This run uses the IHP SG13G2 PDK with a modified .lib file. The gates' delay, capacitance and power values were changed, so the results differ from those of the original IHP SG13G2. The other PDK files (.lef, .gds, wire RC) are unchanged.

--- config.mk ---
export PLATFORM = ihp-sg13g2
export DESIGN_NAME = gcd_rr_scheduler_flat
export DESIGN_NICKNAME = d
export VERILOG_FILES = /design/src/rtl/gcd_rr_scheduler_if.sv /design/src/rtl/gcd_rr_scheduler.sv /design/src/flat_wrapper.sv
export SDC_FILE = /design/constraint.sdc
export NUM_CORES = 1
export LEC_CHECK = 0
export BUFFER_PORTS_ARGS = -buffer_cell sg13g2_buf_2
export CAP_MARGIN = 5
export CORE_MARGIN = 22
export CORE_UTILIZATION = 55
export CTS_BUF_LIST = sg13g2_buf_8
export DETAILED_ROUTE_END_ITERATION = 16
export LIB_FILES = /design/modified/sg13g2_stdcell_typ_1p20V_25C.lib
export PLACE_DENSITY = 0.86
export SKIP_CTS_REPAIR_TIMING = 1
export SLEW_MARGIN = 5
export SYNTH_ARGS = -nofsm -noshare
export SYNTH_HDL_FRONTEND = slang
export SYNTH_SLANG_ARGS = --single-unit
--- constraint.sdc ---
create_clock -name CLK -period 4.2 [get_ports CLK]
set_input_delay 0.84 -clock CLK [delete_from_list [all_inputs] [get_ports CLK]]
set_output_delay 0.84 -clock CLK [all_outputs]
set_load 0.02 [all_outputs]
--- src/rtl/gcd_rr_scheduler_if.sv ---
// ---------------------------------------------------------------------------
// gcd_rr_scheduler_if
// Bundles the client-side request/response signals and the engine-side
// start/done signals of the round-robin GCD scheduler.
//   Client side : REQ, A_IN, B_IN (to scheduler); ACK, Y_OUT, ERR_OUT,
//                 TMO_OUT, BUSY, GNT_ID (from scheduler)
//   Engine side : ENG_A, ENG_B, ENG_START (from scheduler);
//                 ENG_Y, ENG_DONE, ENG_ERROR (to scheduler)
// Modports:
//   master - the scheduler itself
//   slave  - the surroundings (clients plus engine)
// ---------------------------------------------------------------------------
interface gcd_rr_scheduler_if #(
  parameter int N = 4,
  parameter int W = 8
);
  logic [N-1:0]   REQ;
  logic [N*W-1:0] A_IN;
  logic [N*W-1:0] B_IN;
  logic [N-1:0]   ACK;
  logic [W-1:0]   Y_OUT;
  logic           ERR_OUT;
  logic           TMO_OUT;
  logic           BUSY;
  logic [2:0]     GNT_ID;
  logic [W-1:0]   ENG_A;
  logic [W-1:0]   ENG_B;
  logic           ENG_START;
  logic [W-1:0]   ENG_Y;
  logic           ENG_DONE;
  logic           ENG_ERROR;

  modport master (
    input  REQ, A_IN, B_IN, ENG_Y, ENG_DONE, ENG_ERROR,
    output ACK, Y_OUT, ERR_OUT, TMO_OUT, BUSY, GNT_ID, ENG_A, ENG_B, ENG_START
  );

  modport slave (
    output REQ, A_IN, B_IN, ENG_Y, ENG_DONE, ENG_ERROR,
    input  ACK, Y_OUT, ERR_OUT, TMO_OUT, BUSY, GNT_ID, ENG_A, ENG_B, ENG_START
  );
endinterface

--- src/rtl/gcd_rr_scheduler.sv ---
// ---------------------------------------------------------------------------
// gcd_rr_scheduler
// Shares one GCD engine among N requesters with round-robin arbitration.
// The winner's operands are latched, the engine is started with a one-cycle
// pulse, and the result (or a timeout abort) is returned to the winner with
// a one-cycle one-hot ACK.
// Ports:
//   CLK   - clock, rising edge
//   RST_N - asynchronous active-low reset; aborts any in-flight service
//   bus   - gcd_rr_scheduler_if.master (client and engine signals)
// Parameters:
//   N (2..8) requesters, W operand width, TIMEOUT (1..255) WAIT cycles
// ---------------------------------------------------------------------------
module gcd_rr_scheduler #(
  parameter int N       = 4,
  parameter int W       = 8,
  parameter int TIMEOUT = 64
) (
  input logic                CLK,
  input logic                RST_N,
  gcd_rr_scheduler_if.master bus
);

  typedef enum logic [1:0] {
    IDLE  = 2'd0,
    ISSUE = 2'd1,
    WAIT  = 2'd2,
    RESP  = 2'd3
  } state_t;

  state_t       state_q, state_d;
  logic [2:0]   last_q;
  logic [2:0]   gnt_q;
  logic [7:0]   timer_q;
  logic [W-1:0] eng_a_q, eng_b_q, y_q;
  logic         err_q, tmo_q, busy_q;

  // Requests and operands widened to the 8-requester maximum so that a
  // 3-bit index always selects in range.
  logic [7:0]     req_ext;
  logic [8*W-1:0] a_ext, b_ext;
  logic [W-1:0]   a_arr [8];
  logic [W-1:0]   b_arr [8];

  assign req_ext = 8'(bus.REQ);
  assign a_ext   = (8*W)'(bus.A_IN);
  assign b_ext   = (8*W)'(bus.B_IN);

  always_comb begin
    for (int i = 0; i < 8; i++) begin
      a_arr[i] = a_ext[i*W +: W];
      b_arr[i] = b_ext[i*W +: W];
    end
  end

  // Round-robin pick: first requester found scanning last+1, last+2, ...
  // modulo N. The sum never reaches 2N, so one wrap subtraction suffices.
  logic [2:0] pick;
  logic [3:0] idx;
  logic       found;

  // NOTE: every variable written in a combinational block gets a default
  // first, so no path leaves it unassigned and no latch is inferred.
  always_comb begin
    pick  = last_q;
    idx   = '0;
    found = 1'b0;
    for (int off = 1; off <= N; off++) begin
      idx = {1'b0, last_q} + 4'(off);
      if (idx >= 4'(N)) idx = idx - 4'(N);
      if (!found && req_ext[idx[2:0]]) begin
        pick  = idx[2:0];
        found = 1'b1;
      end
    end
  end

  wire timeout_hit = (timer_q == 8'(TIMEOUT - 1));

  // State register.
  // NOTE: sequential state uses non-blocking assignments so every flop
  // samples pre-edge values regardless of process ordering.
  always_ff @(posedge CLK or negedge RST_N) begin
    if (!RST_N) state_q <= IDLE;
    else        state_q <= state_d;
  end

  // Next-state logic.
  always_comb begin
    state_d = state_q;
    case (state_q)
      IDLE:    if (|bus.REQ) state_d = ISSUE;
      ISSUE:   state_d = WAIT;
      WAIT:    if (bus.ENG_DONE || timeout_hit) state_d = RESP;
      RESP:    state_d = IDLE;
      default: state_d = IDLE;
    endcase
  end

  // Outputs decoded from state alone: no path from REQ to ACK/ENG_START.
  logic [7:0] ack_ext;
  logic       eng_start;

  always_comb begin
    ack_ext   = '0;
    eng_start = 1'b0;
    case (state_q)
      ISSUE:   eng_start = 1'b1;
      RESP:    ack_ext   = 8'd1 << gnt_q;
      default: ;
    endcase
  end

  // Datapath registers: grant, operands, timer, response, pointer.
  // NOTE: every register here has an explicit reset value; there is no
  // storage array, so nothing is left to come up undefined.
  always_ff @(posedge CLK or negedge RST_N) begin
    if (!RST_N) begin
      last_q  <= 3'(N - 1);
      gnt_q   <= '0;
      timer_q <= '0;
      eng_a_q <= '0;
      eng_b_q <= '0;
      y_q     <= '0;
      err_q   <= 1'b0;
      tmo_q   <= 1'b0;
      busy_q  <= 1'b0;
    end else begin
      busy_q <= (state_d != IDLE);
      case (state_q)
        IDLE: begin
          if (|bus.REQ) begin
            gnt_q   <= pick;
            eng_a_q <= a_arr[pick];
            eng_b_q <= b_arr[pick];
          end
        end
        ISSUE: timer_q <= '0;
        WAIT: begin
          timer_q <= timer_q + 8'd1;
          // DONE takes precedence over a coincident timeout.
          if (bus.ENG_DONE) begin
            y_q   <= bus.ENG_Y;
            err_q <= bus.ENG_ERROR;
            tmo_q <= 1'b0;
          end else if (timeout_hit) begin
            y_q   <= '0;
            err_q <= 1'b1;
            tmo_q <= 1'b1;
          end
        end
        RESP: last_q <= gnt_q;
        default: ;
      endcase
    end
  end

  assign bus.ACK       = ack_ext[N-1:0];
  assign bus.ENG_START = eng_start;
  assign bus.Y_OUT     = y_q;
  assign bus.ERR_OUT   = err_q;
  assign bus.TMO_OUT   = tmo_q;
  assign bus.BUSY      = busy_q;
  assign bus.GNT_ID    = gnt_q;
  assign bus.ENG_A     = eng_a_q;
  assign bus.ENG_B     = eng_b_q;

endmodule
--- src/flat_wrapper.sv ---
// flat-port wrapper written by rule: the top's interface ports become plain ports
module gcd_rr_scheduler_flat 
#(
  parameter int N       = 4,
  parameter int W       = 8,
  parameter int TIMEOUT = 64
)
  (CLK, RST_N, bus_REQ, bus_A_IN, bus_B_IN, bus_ENG_Y, bus_ENG_DONE, bus_ENG_ERROR, bus_ACK, bus_Y_OUT, bus_ERR_OUT, bus_TMO_OUT, bus_BUSY, bus_GNT_ID, bus_ENG_A, bus_ENG_B, bus_ENG_START);
  gcd_rr_scheduler_if #(.N(N), .W(W)) bus_i ();
  input logic CLK;
  input logic RST_N;
  input wire logic [$bits(bus_i.REQ)-1:0] bus_REQ;
  input wire logic [$bits(bus_i.A_IN)-1:0] bus_A_IN;
  input wire logic [$bits(bus_i.B_IN)-1:0] bus_B_IN;
  input wire logic [$bits(bus_i.ENG_Y)-1:0] bus_ENG_Y;
  input wire logic [$bits(bus_i.ENG_DONE)-1:0] bus_ENG_DONE;
  input wire logic [$bits(bus_i.ENG_ERROR)-1:0] bus_ENG_ERROR;
  output wire logic [$bits(bus_i.ACK)-1:0] bus_ACK;
  output wire logic [$bits(bus_i.Y_OUT)-1:0] bus_Y_OUT;
  output wire logic [$bits(bus_i.ERR_OUT)-1:0] bus_ERR_OUT;
  output wire logic [$bits(bus_i.TMO_OUT)-1:0] bus_TMO_OUT;
  output wire logic [$bits(bus_i.BUSY)-1:0] bus_BUSY;
  output wire logic [$bits(bus_i.GNT_ID)-1:0] bus_GNT_ID;
  output wire logic [$bits(bus_i.ENG_A)-1:0] bus_ENG_A;
  output wire logic [$bits(bus_i.ENG_B)-1:0] bus_ENG_B;
  output wire logic [$bits(bus_i.ENG_START)-1:0] bus_ENG_START;
  assign bus_i.REQ = bus_REQ;
  assign bus_i.A_IN = bus_A_IN;
  assign bus_i.B_IN = bus_B_IN;
  assign bus_i.ENG_Y = bus_ENG_Y;
  assign bus_i.ENG_DONE = bus_ENG_DONE;
  assign bus_i.ENG_ERROR = bus_ENG_ERROR;
  assign bus_ACK = bus_i.ACK;
  assign bus_Y_OUT = bus_i.Y_OUT;
  assign bus_ERR_OUT = bus_i.ERR_OUT;
  assign bus_TMO_OUT = bus_i.TMO_OUT;
  assign bus_BUSY = bus_i.BUSY;
  assign bus_GNT_ID = bus_i.GNT_ID;
  assign bus_ENG_A = bus_i.ENG_A;
  assign bus_ENG_B = bus_i.ENG_B;
  assign bus_ENG_START = bus_i.ENG_START;
  gcd_rr_scheduler #(.N(N), .W(W), .TIMEOUT(TIMEOUT)) u_core (.CLK(CLK), .RST_N(RST_N), .bus(bus_i));
endmodule
--- ihp-sg13g2_excerpts/config.mk ---
# Excerpt of ihp-sg13g2/config.mk
# A value set with ?= is a default, which the design's own settings replace.
export DONT_USE_CELLS += \
sg13g2_lgcp_1 \
sg13g2_sighold \
sg13g2_slgcp_1 \
sg13g2_dfrbp_2
export IO_PLACER_V ?= Metal2
export IO_PLACER_H ?= Metal3
export CORE_MARGIN ?= 17.5
export PLACE_DENSITY ?= 0.65
export MIN_ROUTING_LAYER    ?= Metal2
export MAX_ROUTING_LAYER    ?= Metal5
--- ihp-sg13g2_excerpts/tech.lef ---
# Excerpt of ihp-sg13g2/lef/sg13g2_tech.lef
LAYER Metal1
  TYPE ROUTING ;
  DIRECTION HORIZONTAL ;
  PITCH 0.42 ;
  WIDTH 0.16 ;
END Metal1
LAYER Metal2
  TYPE ROUTING ;
  DIRECTION VERTICAL ;
  PITCH 0.48 ;
  WIDTH 0.20 ;
END Metal2
LAYER Metal3
  TYPE ROUTING ;
  DIRECTION HORIZONTAL ;
  PITCH 0.42 ;
  WIDTH 0.20 ;
END Metal3
LAYER Metal4
  TYPE ROUTING ;
  DIRECTION VERTICAL ;
  PITCH 0.48 ;
  WIDTH 0.20 ;
END Metal4
LAYER Metal5
  TYPE ROUTING ;
  DIRECTION HORIZONTAL ;
  PITCH 0.42 ;
  WIDTH 0.20 ;
END Metal5
# Excerpt of ihp-sg13g2/lef/sg13g2_stdcell.lef
SITE CoreSite
  CLASS CORE ;
  SIZE 0.48 BY 3.78 ;
END CoreSite
--- ihp-sg13g2_excerpts/setRC.tcl ---
# Excerpt of ihp-sg13g2/setRC.tcl
# kohm/um and pF/um, for estimates until the routed wires are extracted.
set_layer_rc -layer Metal2 -resistance 2.53519E-03 -capacitance 1.69121E-04
set_layer_rc -layer Metal3 -resistance 1.54329E-03 -capacitance 1.82832E-04
set_layer_rc -layer Metal4 -resistance 6.31424E-04 -capacitance 1.66454E-04
set_layer_rc -layer Metal5 -resistance 6.84051E-04 -capacitance 8.57431E-05
set_wire_rc -signal -resistance 2.07259E-03 -capacitance 1.73072E-04
set_wire_rc -clock -resistance 2.48603E-03 -capacitance 1.44812E-04
--- ihp-sg13g2_excerpts/modified/cells.lib ---
/* Modified .lib (not the original IHP SG13G2 values) */
/* An excerpt, not the whole library; the values are the modified ones that the flow read. It holds,
   for a selection of cell families, the type with the most total area after synthesis of run 1.
   Some cells of the worst setup path after synthesis of run 1 are included. Some of that path's
   arcs have their delay table, with only the index points near the path's slews and loads. Of an
   arc's conditions, only those that set its delay on the path are kept. The other tables are
   samples, cut to their first index points. Other cells, attributes and tables are omitted. */
/* /design/modified/sg13g2_stdcell_typ_1p20V_25C.lib (modified) */
library (sg13g2_stdcell_typ_1p20V_25C) {
  delay_model : table_lookup;
  capacitive_load_unit (1,pf);
  leakage_power_unit : "1pW";
  time_unit : "1ns";
  voltage_unit : "1V";
  input_threshold_pct_fall : 50;
  input_threshold_pct_rise : 50;
  nom_voltage : 1.2;
  output_threshold_pct_fall : 50;
  output_threshold_pct_rise : 50;
  slew_lower_threshold_pct_fall : 20;
  slew_lower_threshold_pct_rise : 20;
  slew_upper_threshold_pct_fall : 80;
  slew_upper_threshold_pct_rise : 80;
  power_lut_template (POWER_7x7ds1) {
    variable_1 : input_transition_time;
    variable_2 : total_output_net_capacitance;
  }
  lu_table_template (TIMING_DELAY_7x7ds1) {
    variable_1 : input_net_transition;
    variable_2 : total_output_net_capacitance;
  }
  power_lut_template (passive_POWER_7x1ds1) {
    variable_1 : input_transition_time;
  }
  cell (sg13g2_a21oi_2) {
    area : 14.5152;
    pin (Y) {
      direction : "output";
      function : "!((A1*A2)+B1)";
      max_capacitance : 0.6;
      timing () {
        related_pin : "A2";
        timing_sense : negative_unate;
        timing_type : combinational;
        cell_fall (TIMING_DELAY_7x7ds1) {
          index_1 ("0.0186, 0.0966, 0.174");
          index_2 ("0.001, 0.0468");
          values ( \
            "0.0468339, 0.158614", \
            "0.0790056, 0.201609", \
            "0.0996321, 0.238717" \
          );
        }
      }
    }
    pin (A1) {
      direction : "input";
      capacitance : 0.00488295;
    }
    pin (A2) {
      direction : "input";
      capacitance : 0.00510744;
    }
    pin (B1) {
      direction : "input";
      capacitance : 0.00473769;
    }
  }
  cell (sg13g2_a22oi_1) {
    area : 10.8486;
    cell_leakage_power : 236.071;
    pin (Y) {
      direction : "output";
      function : "!((A1*A2)+(B1*B2))";
      max_capacitance : 0.3;
      timing () {
        related_pin : "B2";
        timing_sense : negative_unate;
        timing_type : combinational;
        when : "(A1 * !A2)";
        cell_rise (TIMING_DELAY_7x7ds1) {
          index_1 ("0.0186, 0.0966, 0.174");
          index_2 ("0.001, 0.0234");
          values ( \
            "0.0562083, 0.208486", \
            "0.088226, 0.249151", \
            "0.10856, 0.287924" \
          );
        }
      }
      internal_power () {
        related_pin : "B2";
        rise_power (POWER_7x7ds1) {
          index_1 ("0.0186, 0.0966, 0.174");
          index_2 ("0.001, 0.0234, 0.039");
          values ( \
            "0.00495787, 0.00542603, 0.00540343", \
            "0.00445051, 0.0049928, 0.00510856", \
            "0.00455092, 0.00495561, 0.00493926" \
          );
        }
      }
    }
    pin (A1) {
      direction : "input";
      capacitance : 0.00260703;
    }
    pin (A2) {
      direction : "input";
      capacitance : 0.00260038;
    }
    pin (B1) {
      direction : "input";
      capacitance : 0.00255181;
    }
    pin (B2) {
      direction : "input";
      capacitance : 0.00253293;
    }
  }
  cell (sg13g2_and3_1) {
    area : 12.7008;
    cell_leakage_power : 252.259;
    pin (X) {
      direction : "output";
      function : "(A*B*C)";
      max_capacitance : 0.3;
      timing () {
        related_pin : "A";
        timing_sense : positive_unate;
        timing_type : combinational;
        cell_rise (TIMING_DELAY_7x7ds1) {
          index_1 ("0.0186, 0.0966");
          index_2 ("0.001, 0.0234");
          values ( \
            "0.0818094, 0.150612", \
            "0.110747, 0.180014" \
          );
        }
      }
    }
    pin (A) {
      direction : "input";
      capacitance : 0.00235822;
    }
    pin (B) {
      direction : "input";
      capacitance : 0.0023384;
    }
    pin (C) {
      direction : "input";
      capacitance : 0.00234591;
    }
  }
  cell (sg13g2_buf_8) {
    area : 23.5872;
    cell_leakage_power : 1260.7;
    pin (X) {
      direction : "output";
      function : "A";
      max_capacitance : 2.4;
      timing () {
        related_pin : "A";
        timing_sense : positive_unate;
        timing_type : combinational;
        cell_rise (TIMING_DELAY_7x7ds1) {
          index_1 ("0.0186, 0.0966, 0.174");
          index_2 ("0.001, 0.1872");
          values ( \
            "0.0586639, 0.135147", \
            "0.0983624, 0.17608", \
            "0.12419, 0.203969" \
          );
        }
      }
    }
    pin (A) {
      direction : "input";
      capacitance : 0.00693828;
    }
  }
  cell (sg13g2_dfrbpq_1) {
    area : 48.9888;
    cell_leakage_power : 821.931;
    pin (Q) {
      direction : "output";
      function : "IQ";
      max_capacitance : 0.3;
      timing () {
        related_pin : "CLK";
        timing_sense : non_unate;
        timing_type : rising_edge;
        cell_rise (TIMING_DELAY_7x7ds1) {
          index_1 ("0.0186, 0.0966");
          index_2 ("0.001, 0.0234");
          values ( \
            "0.189138, 0.268083", \
            "0.234598, 0.314239" \
          );
        }
      }
    }
    pin (CLK) {
      direction : "input";
      capacitance : 0.00218805;
      internal_power () {
        rise_power (passive_POWER_7x1ds1) {
          index_1 ("0.0186, 0.0966, 0.174");
          values ( \
            "0.013698, 0.013219, 0.0132518" \
          );
        }
      }
    }
    pin (D) {
      direction : "input";
      capacitance : 0.0011215;
    }
    pin (RESET_B) {
      direction : "input";
      capacitance : 0.00401846;
    }
    ff (IQ,IQN) {
      clear : "RESET_B'";
      clocked_on : "CLK";
      next_state : "D";
    }
  }
  cell (sg13g2_inv_1) {
    area : 5.4432;
    cell_leakage_power : 112.776;
    pin (Y) {
      direction : "output";
      function : "!(A)";
      max_capacitance : 0.3;
      timing () {
        related_pin : "A";
        timing_sense : negative_unate;
        timing_type : combinational;
        cell_rise (TIMING_DELAY_7x7ds1) {
          index_1 ("0.0186, 0.0966, 0.174");
          index_2 ("0.001, 0.0234");
          values ( \
            "0.0185082, 0.0764072", \
            "0.0358501, 0.114641", \
            "0.0445134, 0.144927" \
          );
        }
      }
    }
    pin (A) {
      direction : "input";
      capacitance : 0.00278143;
    }
  }
  cell (sg13g2_mux2_1) {
    area : 18.144;
    cell_leakage_power : 231.559;
    pin (X) {
      direction : "output";
      function : "(!S*A0)+(S*A1)";
      max_capacitance : 0.3;
      timing () {
        related_pin : "A0";
        timing_sense : positive_unate;
        timing_type : combinational;
        cell_rise (TIMING_DELAY_7x7ds1) {
          index_1 ("0.0186, 0.0966");
          index_2 ("0.001, 0.0234, 0.039");
          values ( \
            "0.0598771, 0.1134, 0.147043", \
            "0.0867929, 0.140568, 0.174284" \
          );
        }
      }
    }
    pin (A0) {
      direction : "input";
      capacitance : 0.00244688;
    }
    pin (A1) {
      direction : "input";
      capacitance : 0.00253846;
    }
    pin (S) {
      direction : "input";
      capacitance : 0.00444427;
    }
  }
  cell (sg13g2_nand2_1) {
    area : 7.2576;
    cell_leakage_power : 119.431;
    pin (Y) {
      direction : "output";
      function : "!(A*B)";
      max_capacitance : 0.3;
      timing () {
        related_pin : "B";
        timing_sense : negative_unate;
        timing_type : combinational;
        cell_rise (TIMING_DELAY_7x7ds1) {
          index_1 ("0.0186, 0.0966, 0.174");
          index_2 ("0.001, 0.0234");
          values ( \
            "0.0323045, 0.110089", \
            "0.0637287, 0.162837", \
            "0.0804442, 0.205082" \
          );
        }
      }
    }
    pin (A) {
      direction : "input";
      capacitance : 0.00265506;
    }
    pin (B) {
      direction : "input";
      capacitance : 0.00273987;
    }
  }
  cell (sg13g2_nand3_1) {
    area : 9.072;
    pin (Y) {
      direction : "output";
      function : "!(A*B*C)";
      max_capacitance : 0.3;
      timing () {
        related_pin : "B";
        timing_sense : negative_unate;
        timing_type : combinational;
        cell_fall (TIMING_DELAY_7x7ds1) {
          index_1 ("0.0186, 0.0966");
          index_2 ("0.001, 0.0234");
          values ( \
            "0.0650441, 0.230144", \
            "0.0967471, 0.272139" \
          );
        }
      }
    }
    pin (A) {
      direction : "input";
      capacitance : 0.00264939;
    }
    pin (B) {
      direction : "input";
      capacitance : 0.00276873;
    }
    pin (C) {
      direction : "input";
      capacitance : 0.00274084;
    }
  }
  cell (sg13g2_nor2_1) {
    area : 7.2576;
    cell_leakage_power : 145.116;
    pin (Y) {
      direction : "output";
      function : "!(A+B)";
      max_capacitance : 0.3;
    }
    pin (A) {
      direction : "input";
      capacitance : 0.00258458;
    }
    pin (B) {
      direction : "input";
      capacitance : 0.0024812;
    }
  }
  cell (sg13g2_nor2b_1) {
    area : 9.072;
    pin (Y) {
      direction : "output";
      function : "!(A+!B_N)";
      max_capacitance : 0.3;
      timing () {
        related_pin : "B_N";
        timing_sense : positive_unate;
        timing_type : combinational;
        cell_fall (TIMING_DELAY_7x7ds1) {
          index_1 ("0.0966, 0.174");
          index_2 ("0.001, 0.0234");
          values ( \
            "0.0701661, 0.112096", \
            "0.085921, 0.128597" \
          );
        }
      }
    }
    pin (A) {
      direction : "input";
      capacitance : 0.00248496;
    }
    pin (B_N) {
      direction : "input";
      capacitance : 0.00192604;
    }
  }
  cell (sg13g2_o21ai_1) {
    area : 9.072;
    cell_leakage_power : 192.493;
    pin (Y) {
      direction : "output";
      function : "!((A1+A2)*B1)";
      max_capacitance : 0.3;
      timing () {
        related_pin : "A1";
        timing_sense : negative_unate;
        timing_type : combinational;
        cell_rise (TIMING_DELAY_7x7ds1) {
          index_1 ("0.0186, 0.0966");
          index_2 ("0.001, 0.0234, 0.039");
          values ( \
            "0.05481, 0.183374, 0.271407", \
            "0.0781856, 0.209946, 0.298211" \
          );
        }
      }
      internal_power () {
        related_pin : "B1";
        rise_power (POWER_7x7ds1) {
          index_1 ("0.0186, 0.0966, 0.174");
          index_2 ("0.001, 0.0234, 0.039");
          values ( \
            "0.00246838, 0.00321691, 0.0032058", \
            "0.00224484, 0.0028729, 0.0029297", \
            "0.00246096, 0.00266206, 0.0028608" \
          );
        }
      }
    }
    pin (A1) {
      direction : "input";
      capacitance : 0.00330412;
    }
    pin (A2) {
      direction : "input";
      capacitance : 0.00327379;
    }
    pin (B1) {
      direction : "input";
      capacitance : 0.00314544;
    }
  }
  cell (sg13g2_or2_1) {
    area : 9.072;
    cell_leakage_power : 133.278;
    pin (X) {
      direction : "output";
      function : "(A+B)";
      max_capacitance : 0.3;
      timing () {
        related_pin : "B";
        timing_sense : positive_unate;
        timing_type : combinational;
        cell_rise (TIMING_DELAY_7x7ds1) {
          index_1 ("0.174, 0.3294");
          index_2 ("0.001, 0.0234, 0.039");
          values ( \
            "0.0883903, 0.143466, 0.17898", \
            "0.112686, 0.170607, 0.205945" \
          );
        }
      }
    }
    pin (A) {
      direction : "input";
      capacitance : 0.00227125;
    }
    pin (B) {
      direction : "input";
      capacitance : 0.00211335;
    }
  }
}
(results with the modified .lib)
### Use of the excerpt's cells after synthesis of run 1

Instances and area:

| library cell | count | area of all instances (µm²) |
|---|---|---|
| dfrbpq_1 | 43 | 2106.5 |
| a22oi_1 | 45 | 488.2 |
| o21ai_1 | 43 | 390.1 |
| a21oi_2 | 25 | 362.9 |
| buf_8 | 9 | 212.3 |
| inv_1 | 38 | 206.8 |
| nand2_1 | 20 | 145.2 |
| nor2_1 | 12 | 87.1 |
| and3_1 | 5 | 63.5 |
| nor2b_1 | 7 | 63.5 |
| or2_1 | 5 | 45.4 |
| mux2_1 | 2 | 36.3 |
| nand3_1 | 4 | 36.3 |
| types not in the excerpt (18) | 89 | 1052.4 |
| total | 347 | 5296.3 |

### Slew, load and delay along the worst setup path after synthesis of run 1

No wires, ideal clock.

| launch | value |
|---|---|
| kind | input port to flip-flop |
| arrival at the input port | 0.8400 ns |

Arc by arc:

| library cell | arc | edges | input transition (ns) | fanout | load capacitance (pF) | arc delay (ns) |
|---|---|---|---|---|---|---|
| buf_8 | A->X | fall->fall | 0.0000 | 8 | 0.0206 | 0.0641 |
| nand2_1 | B->Y | fall->rise | 0.0238 | 2 | 0.0058 | 0.0512 |
| nand3_1 | B->Y | rise->fall | 0.0458 | 5 | 0.0127 | 0.1642 |
| nor2b_1 | B_N->Y | fall->fall | 0.1563 | 1 | 0.0025 | 0.0851 |
| a221oi_1 | A2->Y | fall->rise | 0.0200 | 2 | 0.0070 | 0.1991 |
| or2_1 | B->X | rise->rise | 0.1852 | 1 | 0.0070 | 0.1051 |
| buf_8 | A->X | rise->rise | 0.0364 | 3 | 0.0421 | 0.0846 |
| buf_16 | A->X | rise->rise | 0.0367 | 10 | 0.0518 | 0.0786 |
| a21oi_2 | A2->Y | rise->fall | 0.0290 | 1 | 0.0025 | 0.0548 |
| a22oi_1 | B2->Y | fall->rise | 0.0331 | 1 | 0.0011 | 0.0629 |

| at the end point | value |
|---|---|
| arrival time | 1.7897 ns |
| data required time | 4.0418 ns |
| slack | 2.2521 ns |

(results with the modified .lib)
==> flow_results.org, run 1 <==
** Outcome
- Outcome :: completed

** Timing
- The number of max-fanout violations in the final report came to 0.
- The worst path uses 61.5% of the clock period.
- For the pin with the worst max-slew slack, the measured transition is between 0.3 and 0.4 ns.
- Setup violations remaining at the end of the flow were counted as 0.
- Adding up every negative setup slack in the final design gives 0 ns.
- Maximum clock frequency :: about 390 MHz
- Measured against its own limit, the worst slew margin works out to 84.4%.
- Largest clock skew in the final design :: 0.00295 ns
- Final min period :: 2.58 ns
- Final hold violation count :: 0
- Setup repair after global routing left no endpoint under its margin.
- The max-slew violation total from the final report was 0.

** Place
- Final estimated routing congestion in global placement :: about 0.62
- Summing all placed instances gives a cell area of 6050 um2.
- Buffers placed on the I/O ports in this run total 114.
- Estimated wirelength of the detail-placed design :: 10600 um

** Die
- Number of well-tap cells placed :: 0
- The total area inside the core boundary comes to roughly 9300 um2.
- Overall die area :: 20200 um2
- Placement row count :: 25
- Total I/O pin count :: 115
- The initial utilization of the core area, before any placement, comes to 57.3%.
- Overall die height :: between 100 and 150 um
- Die extent in x :: about 140 um

** Final layout
- Compared with the post-synthesis result, the final layout area differs by 18.7%.
- Post-layout net count :: 561
- Commonest cells after routing, fill and taps aside :: 114 x sg13g2_buf_2, 45 x sg13g2_a22oi_1, 43 x sg13g2_inv_1, 43 x sg13g2_o21ai_1, 43 x sg13g2_dfrbpq_1
- Leaving out fill and tap cells, the most frequent cell in the layout is sg13g2_buf_2.
- Fraction of final layout cells with drive strength greater than 1 :: 31.4%
- For this run, the share of the core covered by cells in the final layout is 67.9%.
- N_diodes :: 0
- The finished cells cover 6290 um2.

** Clock network
- The cell sitting at the root of the clock tree is a sg13g2_buf_8.
- TritonCTS created 9 clock buffers.
- Clock latency on the worst-skew pair :: 0.17 ns
- H-tree levels :: 3
- The clock passes through at most 2 buffers.
- Clock-pin slew was measured on the worst setup and hold paths at approximately 0.03 ns.
- The clock net in this run drives a total of between 40 and 50 sinks.
- TritonCTS clock tree :: built

** Pwr
- Power spread over the standard cell area amounts to 411 nW/um2.
- Net Switching :: 0.796 mW
- For this design the static power due to leakage is 326 nW.
- Worst IR drop on VDD :: 8160 uV
- Internal power comes to 1.78 mW.
- Combinational cells account for 46.8% of the total power.
- Registers are responsible for about two fifths of the overall power.
- Per report_power, the clock group accounts for 11.5% of the total.
- In this run switching power makes up 30.9% of total power.
- The completed layout was analyzed and its total power is 2.58 mW.

** Worst setup path
- Endpoint type of the worst setup path :: flip-flop
- Setup CP Type :: input port to flip-flop
- Following the worst setup path forward leads to its endpoint at u_core.bus.ENG_B[1]$_DFFE_PN0P_.
- Depth of the worst register-to-register path :: 11
- Required time reported for the critical path endpoint :: roughly 4.2 ns
- The worst setup path is launched from an input port.
- Startpoint of the worst-slack reg-to-reg timing path :: u_core.last_q[0]$_DFFE_PN1P_
- WP data arrival :: about 2.6 ns
- Along the worst path, the maximum fanout reaches 8.
- For flop-to-flop paths, the worst setup slack is 1.82 ns.
- Worst setup startpoint :: bus_REQ[2]
- FF-to-FF End :: u_core.bus.ENG_B[1]$_DFFE_PN0P_

** Drt
- The first detailed-routing pass ran for 4 iterations.
- WL per Instance :: 26.2 um
- Remaining design rule violation count :: 0
- Number of nets with antenna violations after detailed routing :: 0
- The final layout contains routed wiring with a total length of 12700 um.
- The first routing iteration left 181 violations.
- Vias after detailed routing :: approximately 3000
- Using the TritonRoute via totals, the vias-per-cell ratio works out to 6.17.

** Synth
- Part of the Yosys area used for sequential elements :: 39.8%
- YS warnings :: 1
- Post-Synthesis Cells :: between 300 and 400
- Primary FF master, synth :: sg13g2_dfrbpq_1
- Syn_area_per_cell :: 15.3 um2
- Counting every net in the synthesized netlist gives 427.
- Distinct cell type count of the synthesized netlist :: 31
- After synthesis the cells add up to between 5000 and 6000 um2.
- Total of flip-flops plus latches after synthesis :: 43

** Global routing
- Overall Global Routing Usage :: 8.60%
- The total overflow left after global routing is 0.
- The number of global-route vias before repair is 3071.
- The first global-routing pass estimated 19200 um of wire.
- The initial antenna violation count was 0.
- Maximum number of pins on one net before global-route repair :: 9

** Job
- Max-cap violations :: 0

** Min path
- Worst min-delay path class :: flip-flop to flip-flop
flip-flops by register name, summed over array words and instances (netlist names), 2 cells and up:
name	flops
u_core.bus.ENG_B	8
u_core.bus.Y_OUT	8
u_core.state_q	2
u_core.timer_q	8
u_core.bus.ENG_A	8
u_core.last_q	3
u_core.bus.GNT_ID	3
cell type report:
cell class | count | area (um2)
flip-flops and latches | 43 | 2110
multi-input cells | 240 | 2450
inverters | 38 | 207
clock buffers | 9 | 212
clock inverters | 5 | 27.2
repair buffers | 149 | 1290
fillers | 475 | 2970
synthesized netlist by cell type (4+ instances only):
cell | instances | area [um2]
sg13g2_a22oi_1 | 45 | 488
sg13g2_dfrbpq_1 | 43 | 2110
sg13g2_o21ai_1 | 43 | 390
sg13g2_inv_1 | 38 | 207
sg13g2_a21oi_1 | 35 | 318
sg13g2_a21oi_2 | 25 | 363
sg13g2_nand2_1 | 20 | 145
sg13g2_nor2_1 | 12 | 87.1
sg13g2_buf_8 | 9 | 212
sg13g2_nand2b_1 | 8 | 72.6
sg13g2_nor2b_1 | 7 | 63.5
sg13g2_nor4_1 | 6 | 65.3
sg13g2_and3_1 | 5 | 63.5
sg13g2_or2_1 | 5 | 45.4
sg13g2_and2_1 | 4 | 36.3
sg13g2_buf_16 | 4 | 181
sg13g2_buf_2 | 4 | 36.3
sg13g2_buf_4 | 4 | 58.1
sg13g2_nand3_1 | 4 | 36.3
sg13g2_nor3_1 | 4 | 36.3
critical path: stages:
cell	delay, ns
sg13g2_buf_2	0.10
sg13g2_nand2_1	0.07
sg13g2_nand3_1	0.22
sg13g2_nor2b_1	0.10
sg13g2_a221oi_1	0.23
sg13g2_or2_1	0.17
sg13g2_buf_1	0.18
sg13g2_buf_1	0.22
sg13g2_buf_1	0.24
sg13g2_a21oi_2	0.12
sg13g2_a22oi_1	0.10
per-stage QoR:
stage	setup WS (ns)	std cells	hold WS (ns)
3_5_place_dp	1.46	470	0.315
2_1_floorplan	2.25	347	0.327
3_3_place_gp	1.58	470	0.314
4_1_cts	1.64	484	0.340
6_report	1.62	484	0.337
5_1_grt	1.50	484	0.347
power groups by stage:
stage	Clock [mW]	Sequential, mW	Combinational, mW
floorplan	0	1.13	1.05
global placement	0	1.08	1.16
detailed placement	0	1.08	1.20
CTS	0.301	1.08	1.20
global route	0.315	1.09	1.31
finish	0.296	1.08	1.21
per-layer routing:
metal	wire length [um]	track usage (%)
Metal3	5850	13.8
Metal5	0	0
Metal4	430	0.141
Metal2	6410	21.4
kinds of logic after synthesis:
group	share of synthesized area, %
multiplexers	1.06
AND/OR/NAND/NOR	14.1
flip-flops	39.8
buffers and inverters	14.1
AO/OA/AOI/OAI	31.0
how the worst min path moves through the flow:
stage               cells past startpoint  slack, ns                            from                        endpoint
floorplan                               1       0.33   u_core.timer_q[0]$_DFFE_PN0P_   u_core.timer_q[0]$_DFFE_PN0P_
global placement                        2       0.31  u_core.bus.TMO_OUT$_DFFE_PN0P_  u_core.bus.TMO_OUT$_DFFE_PN0P_
detailed placement                      2       0.31  u_core.bus.TMO_OUT$_DFFE_PN0P_  u_core.bus.TMO_OUT$_DFFE_PN0P_
CTS                                     1       0.34  u_core.bus.ERR_OUT$_DFFE_PN0P_  u_core.bus.ERR_OUT$_DFFE_PN0P_
global route                            2       0.35  u_core.bus.TMO_OUT$_DFFE_PN0P_  u_core.bus.TMO_OUT$_DFFE_PN0P_
finish                                  1       0.34  u_core.bus.ERR_OUT$_DFFE_PN0P_  u_core.bus.ERR_OUT$_DFFE_PN0P_
Note: power is estimated with default switching activity, not from simulation.
==> run 2, diff against run 1 <==
CORE_UTILIZATION = 48   (was 55)
PLACE_DENSITY = 0.8   (was 0.86)
clock period = 2.25 ns   (was 4.2 ns; I/O delays follow)
(results with the modified .lib)
==> run 2 against run 1 <==
Against the previous run: routed wire length grew 1.6%; critical path depth shrank 2; sequential cell count is the same; worst hold slack lost 0.020 ns; register-to-register slack lost 1.5 ns; power grew 87%.
==> flow_results.org, run 2 (synthesized netlist as in run 1, its figures left out) <==
** Worst setup path
- Cell with the largest stage delay on the worst path :: sg13g2_dfrbpq_1
- Highest cell delay on the worst timing path :: 0.28 ns
- The signal on the critical path passes through buf_1, nand2b_1, nand3_1, nor2b_1, a221oi_1, or2_1, buf_1, a21oi_2, a22oi_1.
- WP data arrival :: 1.96 ns
- Max Fanout on Critical Path :: 8
- STA classifies the critical path startpoint as a flip-flop.
- Endpoint type of the worst setup path :: flip-flop
- Worst path bufs/invs :: 2
- Required time reported for the critical path endpoint :: 2.26 ns
- Counting stages on the worst path, the most repeated cell is sg13g2_buf_1.
- Grouping stages by cell kind, the critical path spends the most delay in simple AND/OR/NAND/NOR gates.
- Setup CP Type :: flip-flop to flip-flop

** Final layout
- The filler cells instantiated in the layout total 596.
- Cells with a size suffix above 1 make up 31.3% of the layout.
- Commonest cells after routing, fill and taps aside :: 114 x sg13g2_buf_2, 45 x sg13g2_a22oi_1, 43 x sg13g2_inv_1, 43 x sg13g2_o21ai_1, 43 x sg13g2_dfrbpq_1
- The number of antenna diodes in the final layout is 0.
- At the end of the flow the core is filled with cells to approximately 59%.
- At the end of the flow, the number of nets in the layout was 562.
- Layout Area Growth over Synthesis :: 18.8%
- The finished layout holds roughly 490 standard cells, fillers aside.
- The library cell used most frequently in the layout, excluding fill and tap cells, is sg13g2_buf_2.

** Clock network
- CTS buffer count :: 9
- The root buffer cell chosen for the clock tree is sg13g2_buf_8.
- TritonCTS built the clock tree.
- Maximum clock insertion buffer count :: 2
- Clock latency on the worst-skew pair :: between 0.15 and 0.2 ns
- Clock transition time at the flip-flop clock pins of the worst setup and hold paths :: 0.03 ns
- H-tree levels :: 3
- Counting every sink on the clock net gives 43.

** Drt
- Metal3 wire length :: 6170 um
- Vias after detailed routing :: 2929
- Overall routed net length :: 12900 um
- Total routed wire length on the Metal2 layer :: 6360 um
- Number of nets with antenna violations after detailed routing :: 0
- In the routed layout, each cell is associated on average with a via count of 6.04.
- Total Metal4 wirelength after detailed routing :: approximately 370 um
- WL per Instance :: around 27 um
- The first detailed-routing pass ran for 4 iterations.
- After the first detailed-routing iteration, the DRC count stood at 203.
- Remaining design rule violation count :: 0

** Global routing
- First-pass GRT wire length :: 19500 um
- Entering global routing, the biggest net connects 9 pins.
- The initial antenna violation count is 0.
- Overall Global Routing Usage :: 7.95%
- The number of global-route vias before repair was 3064.
- Total grt overflow :: 0

** Pwr
- Summed over all cells, the static leakage comes to 437 nW.
- IR analysis of the VDD net gives a maximum drop of about 9000 uV.
- Combinational Power Share :: 46.7%
- Dividing total power by cell area gives a power density of approximately 770 nW/um2.
- Net Switching :: 1.48 mW
- Internal power :: about 3.3 mW
- Share of total power consumed by net switching :: a little under a third
- In this run, the clock network consumes a little under an eighth of the power.
- Per report_power, the sequential group accounts for 41.8% of the total.

** Timing
- Maximum clock frequency :: 512 MHz
- Headroom to the max-slew limit came out at 88.6%.
- The final-report hold violation count came to 0.
- RSZ-0062 raised after global routing :: false
- The max-slew violation total from the final report came to 0.
- Period utilisation layout :: 86.8%
- On the final layout, the worst hold slack is 0.317 ns.
- The clock arrives with 0.00337 ns of skew.
- Final setup TNS :: 0 ns
- At the pin with the least slew margin, the transition time is 0.285 ns.
- The number of max-fanout violations in the final report came to 0.
- Counting I/O delays and the setup requirement, the final critical path takes 1.95 ns.
- Setup violations remaining at the end of the flow were counted as 0.

** Die
- Core Footprint :: 10700 um2
- Pin placement for this block handled 115 I/O pins.
- Overall die area :: 22200 um2
- Measured along the y axis, the die boundary spans 149 um.
- The die is 149 um wide.
- Starting utilization of the core area :: 49.6%
- The floorplan has 27 rows.
- Number of well-tap cells placed :: 0

** Place
- The number of placed instances, taps included, is 471.
- The congestion estimate from routability-driven global placement came to 0.625.
- Detailed placement finished with a half-perimeter wire length of roughly 11000 um.
- The count of buffers added on input and output ports is 114.

** Job
- Max-cap violations :: 0

** Min path
- The worst hold path belongs to the class flip-flop to flip-flop.

** Outcome
- The flow ran to the end, and the final reports show no timing, DRC or antenna violations.
run 2: layout make-up:
cell class / count / area (um2) / area share (%)
Clock buffer: 9 / 212 / 3.37
Timing Repair Buffer: 150 / 1300 / 20.6
Inverter: 38 / 207 / 3.29
Clock inverter: 5 / 27.2 / 0.432
Multi-Input combinational cell: 240 / 2450 / 38.9
Sequential cell: 43 / 2110 / 33.5
run 2: path summary, 6_finish.rpt:
check	start	end	slack [ns]	depth (start not counted)
max	u_core.last_q[0]$_DFFE_PN1P_	u_core.bus.ENG_B[0]$_DFFE_PN0P_	0.30	9
min in group asynchronous	RST_N	u_core.bus.Y_OUT[7]$_DFFE_PN0P_	0.51	1
min	u_core.bus.TMO_OUT$_DFFE_PN0P_	u_core.bus.TMO_OUT$_DFFE_PN0P_	0.32	2
max reg2reg	u_core.last_q[0]$_DFFE_PN1P_	u_core.bus.ENG_B[0]$_DFFE_PN0P_	0.30	9
max in group asynchronous	RST_N	u_core.bus.ENG_A[5]$_DFFE_PN0P_	1.23	3
min reg2reg	u_core.bus.TMO_OUT$_DFFE_PN0P_	u_core.bus.TMO_OUT$_DFFE_PN0P_	0.32	2
run 2: power by group through the flow:
stage | clock, mW | sequential, mW | combinational (mW)
floorplan | 0 | 2.12 | 1.96
global placement | 0 | 2.02 | 2.17
detailed placement | 0 | 2.03 | 2.24
CTS | 0.562 | 2.02 | 2.24
global route | 0.590 | 2.04 | 2.44
finish | 0.554 | 2.01 | 2.25
run 2: metal layers:
| layer | vias to the layer above | GRT usage [%] | share of wire (%) |
|---|---|---|---|
| Metal5 | - | 0 | 0 |
| Metal4 | 0 | 0.127 | 2.9 |
| Metal3 | 67 | 13.3 | 48 |
| Metal2 | 1319 | 19.0 | 49 |
| Metal1 | 1543 | - | - |
run 2: worst register-to-register path: cells and delay by family, from the launching register on:
| kind | cells | stage delay, ns |
|---|---|---|
| AND/OR/NAND/NOR | 4 | 0.66 |
| AO/OA/AOI/OAI | 3 | 0.44 |
| buffers and inverters | 2 | 0.41 |
| flip-flops | 1 | 0.28 |
run 2: stage by stage:
step           instance area (um2)  setup slack (ns)  power, mW
6_report                      6290             0.297       4.82
5_1_grt                       6290             0.167       5.08
4_1_cts                       6290             0.321       4.82
3_5_place_dp                  6050             0.250       4.26
3_3_place_gp                  6050             0.371       4.19
2_1_floorplan                 5300             0.692       4.07
